### config.mk
export PLATFORM = ihp-sg13g2
export DESIGN_NAME = i2c_line_conditioner
export DESIGN_NICKNAME = d
export VERILOG_FILES = /design/src/rtl/i2c_line_conditioner.sv
export SDC_FILE = /design/constraint.sdc
export NUM_CORES = 1
export LEC_CHECK = 0
export BUFFER_PORTS_ARGS = -buffer_cell sg13g2_buf_2
export CAP_MARGIN = 20
export CORE_AREA = 18 18 81 84
export DETAILED_ROUTE_END_ITERATION = 8
export DIE_AREA = 0 0 99 102
export GPL_TIMING_DRIVEN = 0
export PLACE_DENSITY_LB_ADDON = 0.3
export SYNTH_ARGS = -nofsm -noshare
export SYNTH_HDL_FRONTEND = slang
export SYNTH_SLANG_ARGS = --single-unit
### constraint.sdc
create_clock -name clk -period 0.8 [get_ports clk]
set_input_delay 0.12 -clock clk [delete_from_list [all_inputs] [get_ports clk]]
set_output_delay 0.12 -clock clk [all_outputs]
set_load 0.05 [all_outputs]
### src/rtl/i2c_line_conditioner.sv
// I2C pad front end: two-flop synchronizers, per-line glitch filters, edge strobes
// and START/STOP detection, all decoded from registered state.

module i2c_lc_channel #(
  parameter int unsigned FILTER_CYCLES = 4
) (
  input  logic clk_i,
  input  logic rst_ni,
  input  logic pad_i,
  output logic level_o,
  output logic prev_o,
  output logic rise_o,
  output logic fall_o
);

  localparam int unsigned CW = $clog2(FILTER_CYCLES + 1);
  localparam logic [CW-1:0] CNT_LAST = CW'(FILTER_CYCLES - 1);
  localparam logic [CW-1:0] CNT_ONE  = CW'(1);

  logic          s1_q;
  logic          s2_q;
  logic          f_q;
  logic          f_d;
  logic          p_q;
  logic [CW-1:0] cnt_q;
  logic [CW-1:0] cnt_d;

  // Filter: the synchronized level must differ from f for FILTER_CYCLES
  // consecutive cycles; any return to f restarts the count.
  always_comb begin
    f_d   = f_q;
    cnt_d = {CW{1'b0}};
    if (s2_q == f_q) begin
      cnt_d = {CW{1'b0}};
    end else if (cnt_q == CNT_LAST) begin
      f_d   = s2_q;
      cnt_d = {CW{1'b0}};
    end else begin
      cnt_d = cnt_q + CNT_ONE;
    end
  end

  // Synchronizer, filter and previous-level state; idle-high out of reset.
  always_ff @(posedge clk_i or negedge rst_ni) begin
    if (!rst_ni) begin
      s1_q  <= 1'b1;
      s2_q  <= 1'b1;
      f_q   <= 1'b1;
      p_q   <= 1'b1;
      cnt_q <= {CW{1'b0}};
    end else begin
      s1_q  <= pad_i;
      s2_q  <= s1_q;
      f_q   <= f_d;
      p_q   <= f_q;
      cnt_q <= cnt_d;
    end
  end

  assign level_o = f_q;
  assign prev_o  = p_q;
  assign rise_o  = f_q & ~p_q;
  assign fall_o  = ~f_q & p_q;

endmodule

module i2c_line_conditioner #(
  parameter int unsigned FILTER_CYCLES = 4
) (
  input  logic clk,
  input  logic n_rst,
  input  logic SDA_in,
  input  logic SCL_in,
  output logic SDA_sync,
  output logic SCL_sync,
  output logic SDA_rise,
  output logic SDA_fall,
  output logic SCL_rise,
  output logic SCL_fall,
  output logic start_det,
  output logic stop_det
);

  logic sda_prev_s;
  logic scl_prev_s;

  i2c_lc_channel #(.FILTER_CYCLES(FILTER_CYCLES)) u_sda (
    .clk_i   (clk),
    .rst_ni  (n_rst),
    .pad_i   (SDA_in),
    .level_o (SDA_sync),
    .prev_o  (sda_prev_s),
    .rise_o  (SDA_rise),
    .fall_o  (SDA_fall)
  );

  i2c_lc_channel #(.FILTER_CYCLES(FILTER_CYCLES)) u_scl (
    .clk_i   (clk),
    .rst_ni  (n_rst),
    .pad_i   (SCL_in),
    .level_o (SCL_sync),
    .prev_o  (scl_prev_s),
    .rise_o  (SCL_rise),
    .fall_o  (SCL_fall)
  );

  // SCL must be high now and in the previous cycle, so a simultaneous
  // SDA/SCL change never qualifies as START or STOP.
  assign start_det = SDA_fall & SCL_sync & scl_prev_s;
  assign stop_det  = SDA_rise & SCL_sync & scl_prev_s;

  logic unused_s;
  assign unused_s = sda_prev_s;

endmodule

### ihp-sg13g2_excerpts/config.mk
# From ihp-sg13g2/config.mk (excerpt)
# A value set with ?= is a default, which the design's own settings replace.
export DONT_USE_CELLS += \
sg13g2_lgcp_1 \
sg13g2_sighold \
sg13g2_slgcp_1 \
sg13g2_dfrbp_2
export CORE_MARGIN ?= 17.5
export PLACE_DENSITY ?= 0.65
export MIN_ROUTING_LAYER    ?= Metal2
export MAX_ROUTING_LAYER    ?= Metal5
### ihp-sg13g2_excerpts/tech.lef
# From ihp-sg13g2/lef/sg13g2_tech.lef (excerpt)
LAYER Metal2
  TYPE ROUTING ;
  DIRECTION VERTICAL ;
  PITCH 0.48 ;
  WIDTH 0.20 ;
END Metal2
LAYER Metal3
  TYPE ROUTING ;
  DIRECTION HORIZONTAL ;
  PITCH 0.42 ;
  WIDTH 0.20 ;
END Metal3
LAYER Metal4
  TYPE ROUTING ;
  DIRECTION VERTICAL ;
  PITCH 0.48 ;
  WIDTH 0.20 ;
END Metal4
LAYER Metal5
  TYPE ROUTING ;
  DIRECTION HORIZONTAL ;
  PITCH 0.42 ;
  WIDTH 0.20 ;
END Metal5
# From ihp-sg13g2/lef/sg13g2_stdcell.lef (excerpt)
SITE CoreSite
  CLASS CORE ;
  SIZE 0.48 BY 3.78 ;
END CoreSite
### ihp-sg13g2_excerpts/setRC.tcl
# From ihp-sg13g2/setRC.tcl (excerpt)
# Resistance in kohm and capacitance in pF, per um of wire. Final timing uses extracted values instead.
set_layer_rc -layer Metal2 -resistance 2.53519E-03 -capacitance 1.69121E-04
set_layer_rc -layer Metal3 -resistance 1.54329E-03 -capacitance 1.82832E-04
set_layer_rc -layer Metal4 -resistance 6.31424E-04 -capacitance 1.66454E-04
set_layer_rc -layer Metal5 -resistance 6.84051E-04 -capacitance 8.57431E-05
set_wire_rc -signal -resistance 2.07259E-03 -capacitance 1.73072E-04
set_wire_rc -clock -resistance 2.48603E-03 -capacitance 1.44812E-04
### ihp-sg13g2_excerpts/cells.lib
/* Excerpt of the cell library that the flow read, with its values unchanged. Cells: for some kinds
   of gate, the type with the most total area after synthesis of the first run. It also covers part
   of the worst setup path after synthesis of the first run. Some of that path's arcs have their
   delay table, with only the index points near the path's slews and loads. Further tables are
   examples, with their first few index points only. Other cells, attributes and tables are omitted.
   */
/* ihp-sg13g2/lib/sg13g2_stdcell_typ_1p20V_25C.lib */
library (sg13g2_stdcell_typ_1p20V_25C) {
  delay_model : table_lookup;
  capacitive_load_unit (1,pf);
  leakage_power_unit : "1pW";
  time_unit : "1ns";
  voltage_unit : "1V";
  input_threshold_pct_fall : 50;
  input_threshold_pct_rise : 50;
  nom_temperature : 25;
  nom_voltage : 1.2;
  output_threshold_pct_fall : 50;
  output_threshold_pct_rise : 50;
  slew_lower_threshold_pct_fall : 20;
  slew_lower_threshold_pct_rise : 20;
  slew_upper_threshold_pct_fall : 80;
  slew_upper_threshold_pct_rise : 80;
  operating_conditions (sg13g2_stdcell_typ_1p20V_25C) {
    process : 1;
    temperature : 25;
    voltage : 1.2;
  }
  power_lut_template (POWER_7x7ds1) {
    variable_1 : input_transition_time;
    variable_2 : total_output_net_capacitance;
  }
  lu_table_template (TIMING_DELAY_7x7ds1) {
    variable_1 : input_net_transition;
    variable_2 : total_output_net_capacitance;
  }
  power_lut_template (passive_POWER_7x1ds1) {
    variable_1 : input_transition_time;
  }
  cell (sg13g2_and2_1) {
    area : 9.072;
    pin (X) {
      direction : "output";
      function : "(A*B)";
      timing () {
        related_pin : "A";
        timing_sense : positive_unate;
        timing_type : combinational;
        cell_rise (TIMING_DELAY_7x7ds1) {
          index_1 ("0.3294, 0.6408");
          index_2 ("0.039, 0.0648");
          values ( \
            "0.266575, 0.337999", \
            "0.31354, 0.384691" \
          );
        }
      }
    }
    pin (A) {
      direction : "input";
      capacitance : 0.00254256;
    }
    pin (B) {
      direction : "input";
      capacitance : 0.00253612;
    }
  }
  cell (sg13g2_dfrbpq_1) {
    area : 48.9888;
    cell_leakage_power : 510.516;
    pin (Q) {
      direction : "output";
      function : "IQ";
      timing () {
        related_pin : "CLK";
        timing_sense : non_unate;
        timing_type : rising_edge;
        cell_rise (TIMING_DELAY_7x7ds1) {
          index_1 ("0.0186, 0.0966");
          index_2 ("0.001, 0.0234");
          values ( \
            "0.156312, 0.221556", \
            "0.193883, 0.259702" \
          );
        }
      }
    }
    pin (CLK) {
      direction : "input";
      capacitance : 0.00276968;
      internal_power () {
        rise_power (passive_POWER_7x1ds1) {
          index_1 ("0.0186, 0.0966");
          values ( \
            "0.0110468, 0.0106605" \
          );
        }
      }
    }
    pin (D) {
      direction : "input";
      capacitance : 0.00141962;
    }
    pin (RESET_B) {
      direction : "input";
      capacitance : 0.00508666;
    }
    ff (IQ,IQN) {
      clear : "RESET_B'";
      clocked_on : "CLK";
      next_state : "D";
    }
  }
  cell (sg13g2_nor2_1) {
    area : 7.2576;
    cell_leakage_power : 82.9235;
    pin (Y) {
      direction : "output";
      function : "!(A+B)";
    }
    pin (A) {
      direction : "input";
      capacitance : 0.00304068;
    }
    pin (B) {
      direction : "input";
      capacitance : 0.00291906;
    }
  }
  cell (sg13g2_nor2b_1) {
    area : 9.072;
    pin (Y) {
      direction : "output";
      function : "!(A+!B_N)";
      timing () {
        related_pin : "B_N";
        timing_sense : positive_unate;
        timing_type : combinational;
        cell_rise (TIMING_DELAY_7x7ds1) {
          index_1 ("0.0186, 0.0966, 0.174");
          index_2 ("0.0234, 0.039, 0.0648");
          values ( \
            "0.203199, 0.292994, 0.441362", \
            "0.236985, 0.327056, 0.475574", \
            "0.258726, 0.348764, 0.49739" \
          );
        }
      }
    }
    pin (A) {
      direction : "input";
      capacitance : 0.00292348;
    }
    pin (B_N) {
      direction : "input";
      capacitance : 0.00226593;
    }
  }
  cell (sg13g2_xnor2_1) {
    area : 14.5152;
    cell_leakage_power : 194.767;
    pin (Y) {
      direction : "output";
      function : "!(A^B)";
      internal_power () {
        related_pin : "B";
        rise_power (POWER_7x7ds1) {
          index_1 ("0.0186, 0.0966, 0.174");
          index_2 ("0.001, 0.0234, 0.039");
          values ( \
            "0.00795466, 0.0079216, 0.00774113", \
            "0.00761747, 0.00777512, 0.00773681", \
            "0.00762305, 0.00778906, 0.00773407" \
          );
        }
      }
    }
    pin (A) {
      direction : "input";
      capacitance : 0.00562179;
    }
    pin (B) {
      direction : "input";
      capacitance : 0.00508831;
    }
  }
}
# ---- Yosys cells after proc, flatten, opt, wreduce, memory -nomap -nowiden
# Cells that the tools add are included.
dict set report op_classes {
  n_eq_ne 4
  bitwise_logic 14
  addsub 2
  n_mux 4
  magnitude_cmp 0
  shift 0
  n_reduce_logical 2
  div_mod_pow 0
  n_mul 0
}
# op n
set ops {}
lappend ops {{$mux 3} 4}
lappend ops {{$and 1x1->1} 8}
lappend ops {{$add 3x1->3 const B} 2}
lappend ops {{$eq 3x2->1 const B} 2}
lappend ops {{$not 1->1} 6}
lappend ops {{$reduce_and 2->1} 2}
lappend ops {{$eq 1x1->1} 2}
dict set report word_totals {
  out_inout_bits 8
  ramBits 0
  latch_bits 0
  n_memories 0
  inputBits 4
  mem_bits_ro 0
  regBits 14
}

# ---- Logic depth before layout (Yosys ltp)
# Gate-level depths: netlist of the first run.
dict set report depth {
  ltp_word 4
  ltp_mapped 2
  ltp_nobuf 2
}

# ---- By module
# From an unflattened synthesis of the first run, not the netlist that was laid out.
dict set report unflattened {
  cells_unflattened 44
  area_unflattened_um2 968.9
}
# mod n_inst cells_per_inst area_per_inst_um2
set by_module_without_submodules {}
lappend by_module_without_submodules {i2c_lc_channel 2 21 471.7}
lappend by_module_without_submodules {i2c_line_conditioner 1 2 25.4}

# ---- Least setup slack after synthesis of the first run
# OpenSTA, ideal clock, no wires.
dict set report synth_timing {
  path_type {register -> output}
  from {register u_sda.f_q (netlist: u_sda.level_o)}
  to {output port start_det}
  path_buffers 0
  slack_ps -230
  arrival_time_ps 910
  stages_incl_launch_ff 3
  path_cell_list {dfrbpq_1 nor2b_1 and2_1}
}
dict set report synth_via {
  elab_chain_cells 4
}
# element line_no
set synth_rtl {}
lappend synth_rtl {{start, declared} 22} ;# logic f_q;
lappend synth_rtl {{start signal, assigned} 48} ;# f_q <= 1'b1;
lappend synth_rtl {{start signal, assigned} 54} ;# f_q <= f_d;
lappend synth_rtl {{$not 1->1} 63} ;# assign fall_o = ~f_q & p_q;
lappend synth_rtl {{$and 1x1->1} 63}
lappend synth_rtl {{named net SDA_fall} 77} ;# output logic SDA_fall,
lappend synth_rtl {{$and 1x1->1 (2 in a row)} 109} ;# assign start_det = SDA_fall & SCL_sync & scl_prev_s;
lappend synth_rtl {{end, declared} 80} ;# output logic start_det,
# The timed path passes the listed nets, and every way through them passes these cells.

# ---- Worst setup path in the final report of the first run
dict set report layout_timing {
  from {register u_sda.f_q (netlist: u_sda.level_o)}
  to {output port start_det}
}
dict set report layout_via {
  elab_chain_cells 4
}
# element line_no
set layout_rtl {}
lappend layout_rtl {{$not 1->1} 63}
lappend layout_rtl {{$and 1x1->1} 63}
lappend layout_rtl {{$and 1x1->1 (2 in a row)} 109}
# Every way passes these cells.

# ---- Use of the excerpt's cells after synthesis of the first run
# lib_cell n total_area_um2
set synth_cells_by_type {}
lappend synth_cells_by_type {dfrbpq_1 14 685.8}
lappend synth_cells_by_type {xnor2_1 4 58.1}
lappend synth_cells_by_type {nor2_1 6 43.5}
lappend synth_cells_by_type {and2_1 4 36.3}
lappend synth_cells_by_type {nor2b_1 3 27.2}
lappend synth_cells_by_type {{other types (4)} 12 112.5}
lappend synth_cells_by_type {{all cells} 43 963.4}

# ---- Slew, load and delay along the worst setup path after synthesis of the first run
# OpenSTA, ideal clock, no wires.
dict set report synth_launch {
  path_type {register -> output}
  launch_clock_arrival_ns 0.0000
}
# lib_cell pins edge_in_out input_transition_ns fanout load_cap_pF cell_delay_ns t_out_ns
set synth_arcs {}
lappend synth_arcs {dfrbpq_1 {CLK to Q} {rise to rise} 0.0000 6 0.0182 0.1974 0.1974}
lappend synth_arcs {nor2b_1 {B_N to Y} {rise to rise} 0.0832 2 0.0525 0.3992 0.5965}
lappend synth_arcs {and2_1 {A to X} {rise to rise} 0.4420 1 0.0500 0.3140 0.9105}
dict set report synth_capture {
  arrival_time_ns 0.9105
  t_required_ns 0.6800
  slack_ns -0.2305
}

==> metrics, run 1 <==
Storage cell area=just under 700 um^2; Syn Std Cell Area=963 um^2; biggest regs=u_scl.cnt_q: 3 flops, u_sda.cnt_q: 3 flops; Synth Instances=43; Die Area=10100 um^2; Reg power frac=0.553; GRT overflow=0; net switching fraction of the power=0.300; hold crit path type=primary input to flop; global-route wire length before repair=1930 um; Yosys reg bits=14; clk sinks=14; Ys Warns=1; Max Cap Viol=0; pre-CTS setup slack=0.0824 ns; P_sw=0.000702 W; DRC=0; Layout area overhead=24.5%; violated checks=negative setup slack; Setup crit start kind=flop; placed insts=56; GRT Util Overall=0.0177; Reg2Reg Launch Point=u_scl.level_o; Initial Util=0.240; vias per cell=4.86; Slew Limit Fails=0; CTS tree=built; CTS root buf=buf_2; Worst Setup SP=u_sda.level_o; hold buffer count at cts=0; # diodes=0; Die Span X=99 um; Worst Tran Pin Value=around 0.22 ns; Core Area=4010 um^2; Comb power frac=0.364; part of the power in the clock network=0.084; Max H-tree Level=1; worst endpoint required time=0.68 ns; max-fanout violation count=0; fraction of layout cells with a size suffix above 1=0.328; status=finished with violations; critical-path maximum fanout=4; PwrDens=1950 nW/um^2; Peak VDD IR=6.86 mV; initial drt markers=9; Final period util=1.00; Slew headroom=0.911; Cell Rows=17; # port buffers=11; Distinct cells, synth=9; register area share after synthesis=0.712; min setup slack post-route=-0.00183 ns; Worst-path clk slew=roughly 0.070 ns; WL final=1200 um; vias in the first global route=343; Final Skew=0.000131 ns; DR vias=311; multi-input logic area=258 um^2; # IOs=12; f_max=around 1.2 GHz; placer congestion estimate=0.451; number of buffers created by CTS=3; Setup CP Type=flop to output pin; clock insertion delay at the later pin of the skew report=approximately 0.16 ns; filler-free cell count of the finished design=64; initial antenna violation count=0; drt wl/cell=roughly 19 um; P_leak=183 nW; die height=102 um; share of the core filled with cells=0.299; net count after synthesis=47; largest net degree at the start of global routing=9; final setup violation count=1; # fillers=~260; final hold vios=0; RSZ-0062 raised after global routing=true; Worst setup EP type=output pin; layout net count=70; syn avg cell area=22.4 um^2; TAP cells=0; Power Internal=0.00164 W; minimum clock period=0.802 ns; clk buf depth=2; Pre-Repair DR Iteration Count=2; hold path start=SCL_in; WP data arrival=between 0.6 and 0.7 ns; Post-DRT Antenna Nets=0
[kinds of logic after synthesis]
family / share of synthesized area
buf+inv: 0.0339
flops: 0.712
mux: 0.0377
xor+xnor: 0.0603
simple gates: 0.156
[critical path, stage by stage (launching register included)]
cell and delay, ns:
dfrbpq_2 0.21, nor2b_2 0.11, and2_1 0.10, buf_8 0.09
[path summary, 6_finish.rpt]
check | to | slack, ns | depth (start not counted)
max | start_det | -0.002 | 3
min | u_scl.s1_q | 0.05 | 2
max reg2reg | u_scl.cnt_q[2] | 0.12 | 3
min reg2reg | u_sda.s2_q | 0.20 | 0
max in group asynchronous | u_sda.s1_q | 0.41 | 2
min in group asynchronous | u_scl.level_o | 0.31 | 2
[timing repair]
item / CTS / global route
endpoints found under the setup margin: 4 / 6
setup buffers: 5 / 0
gates resized for setup: 6 / 3
[per-stage QoR]
step	power (W)	hold slack (ns)	setup TNS, ns	area (um^2)
floorplan	0.00184	0.171	-0.0715	976
CTS	0.00233	0.0450	-0.0157	1190
global placement	0.00202	0.184	0	1080
finish	0.00234	0.0520	-0.00183	1200
detailed placement	0.00204	0.184	0	1090
global route	0.00246	0.0306	-0.127	1200
[Yosys cell counts]
| library cell | instances | area share |
|---|---|---|
| nand3b_1 | 2 | 0.026 |
| inv_1 | 6 | 0.034 |
| and2_1 | 4 | 0.038 |
| xnor2_1 | 4 | 0.060 |
| nor2_1 | 6 | 0.045 |
| nor3_1 | 2 | 0.019 |
| nor2b_1 | 3 | 0.028 |
| mux2_1 | 2 | 0.038 |
| dfrbpq_1 | 14 | 0.71 |
[placed cells by master (no fill, tap or decap)]
cell type,Yosys,layout
and2_1,4,3
mux2_1,2,2
buf_8,0,2
nor2b_1,3,1
dfrbpq_1,14,11
nor3_1,2,2
and2_2,0,1
nor2b_2,0,2
buf_2,0,10
xnor2_1,4,4
buf_1,0,7
dfrbpq_2,0,3
nor2_1,6,5
inv_1,6,6
nand3b_1,2,2
nor2_2,0,1
buf_4,0,2
[power groups by stage]
stage               logic (W)  registers (W)  clock network (W)
detailed placement   0.000715        0.00132                  0
global route         0.000914        0.00131           0.000230
CTS                  0.000840        0.00129           0.000206
global placement     0.000706        0.00132                  0
floorplan            0.000543        0.00130                  0
finish               0.000852        0.00129           0.000196
[cell type report]
cell class	count	area share
repair buffers	18	0.159
multi-input cells	23	0.215
flip-flops and latches	14	0.576
clock buffers	3	0.0227
inverters	6	0.0272
[layer usage]
layer | share of wire | vias up | wire length [um] | GRT usage
Metal1 | - | 186 | - | -
Metal2 | 0.51 | 123 | 613 | 0.0395
Metal3 | 0.49 | 2 | 583 | 0.0320
Metal4 | 0.0017 | 0 | 2 | 0
Metal5 | 0 | - | 0 | 0
No activity file was read; power rests on OpenSTA's default activity.
==> run 2, diff against run 1 <==
==> constraint.sdc (replaced) <==
create_clock -name clk -period 0.8 [get_ports clk]
set_input_delay 0.16 -clock clk [delete_from_list [all_inputs] [get_ports clk]]
set_output_delay 0.16 -clock clk [all_outputs]
set_load 0.05 [all_outputs]
==> run 2 against run 1 <==
Compared with the run above:
- the flow still finishes with violations (negative setup slack)
- final cell count is 1.6% higher
- sequential power barely moved
- worst setup slack worse by 0.038 ns
- total power rose by 4.1%
- sequential share of layout area is 1.8 points lower
- largest cell class unchanged
==> metrics, run 2 (synthesis gave the netlist of run 1 again) <==
status=finished with violations; violated checks=negative setup slack; initial drt markers=13; Peak VDD IR=10.6 mV; CTS root buf=buf_2; Layout area overhead=28.4%; Final period util=1.05; Max Cap Viol=0; CP Buf/Inv Count=1; minimum clock period=0.839 ns; filler-free cell count of the finished design=65; number of buffers created by CTS=3; critical-path maximum fanout=2; Post-DRT Antenna Nets=0; RSZ-0062 raised after global routing=true; PwrDens=1970 nW/um^2; fraction of layout cells with a size suffix above 1=0.385; DP Area=1090 um^2; CTS tree=built; biggest regs=u_scl.cnt_q: 3 flops, u_sda.cnt_q: 3 flops; commonest cells after routing, fill and taps aside=buf_2, dfrbpq_1, buf_1; Pre-Repair DR Iteration Count=2; placer congestion estimate=between 0.4 and 0.5; clock insertion delay at the later pin of the skew report=between 0.15 and 0.2 ns; largest net degree at the start of global routing=9; final hold vios=0; Initial Util=0.240; final setup violation count=3; FF-to-FF setup slack=0.07 ns; GRT overflow=0; Slew Limit Fails=0; drt wl/cell=19.1 um; Slew headroom=0.911; Metal3 wire len=between 500 and 600 um; cell family with most CP delay=simple AND/OR/NAND/NOR gates; Setup CP Type=flop to output pin; Max H-tree Level=1; layout net count=71; max-fanout violation count=0; crit-path max cell delay=0.20 ns; vias in the first global route=343; GRT Util Overall=0.0177; # IOs=12; global-route wire length before repair=around 1900 um; WL Metal2=653 um; die height=102 um; vias per cell=4.89; WL final=~1200 um; Worst setup EP type=output pin; placed insts=56; min setup slack post-route=-0.0395 ns; WHS=0.0920 ns; clk buf depth=2; Worst-path clk slew=0.07 ns; Max stage delay cell, worst path=dfrbpq_1; DR WL Metal4=2 um; clk sinks=14; DRC=0; Final Skew=about 0.00013 ns; # port buffers=11; DR vias=roughly 320; Worst Tran Pin Value=0.224 ns; CP cell instances=nor2b_2 > and2_2 > buf_8; initial antenna violation count=0; fin area=approximately 1200 um^2; Die Area=approximately 10000 um^2; hold crit path type=primary input to flop; TAP cells=0; worst endpoint required time=0.64 ns; WP data arrival=0.68 ns; Die Span X=roughly 99 um; Core Area=approximately 4000 um^2; highest metal layer with signal wires=Metal4; Setup crit start kind=flop; # diodes=0; Cell Rows=17; f_max=1.19 GHz; P_leak=182 nW; # fillers=261
## run 2: layout make-up
type,instances,area [um^2],area share
Sequential cell,14,691,0.559
Multi-Input combinational cell,23,258,0.208
Timing Repair Buffer,19,225,0.182
Inverter,6,36.3,0.0293
Clock buffer,3,27.2,0.0220
## run 2: metrics by stage
step            util  TNS [ns]  worst slack, ns  total power (W)
2_1_floorplan      -    -0.129           -0.111          0.00184
3_3_place_gp   0.268         0           0.0516          0.00202
3_5_place_dp   0.272         0           0.0424          0.00204
4_1_cts        0.297    -0.115          -0.0550          0.00234
5_1_grt        0.309    -0.409           -0.105          0.00256
6_report       0.309   -0.0838          -0.0395          0.00244
## run 2: layer usage
layer   vias up  global-route usage
Metal1      188                   -
Metal2      128              0.0395
Metal3        2              0.0320
Metal4        0                   0
Metal5        -                   0
## run 2: final timing paths
path | depth (start not counted) | startpoint | end
worst max-delay path | 3 | u_sda.prev_o | stop_det
worst min-delay path | 2 | SCL_in | u_scl.s1_q
worst max register to register | 4 | u_sda.level_o | u_sda.cnt_q[2]
worst min register to register | 0 | u_sda.s1_q | u_sda.s2_q
max in group asynchronous | 2 | n_rst | u_sda.s1_q
min in group asynchronous | 2 | n_rst | u_scl.level_o
## run 2: repair_timing
item                       CTS  global route
gates resized for setup      7             9
hold buffers                 0             0
setup buffers                5             1
pin swaps                    0             0
setup endpoints to repair    7             7
## run 2: power by group
group	switching (W)	total [W]	internal, W
Sequential	0.0000905	0.00130	0.00120
Clock	0.000120	0.000196	0.0000752
Combinational	0.000514	0.000948	0.000434
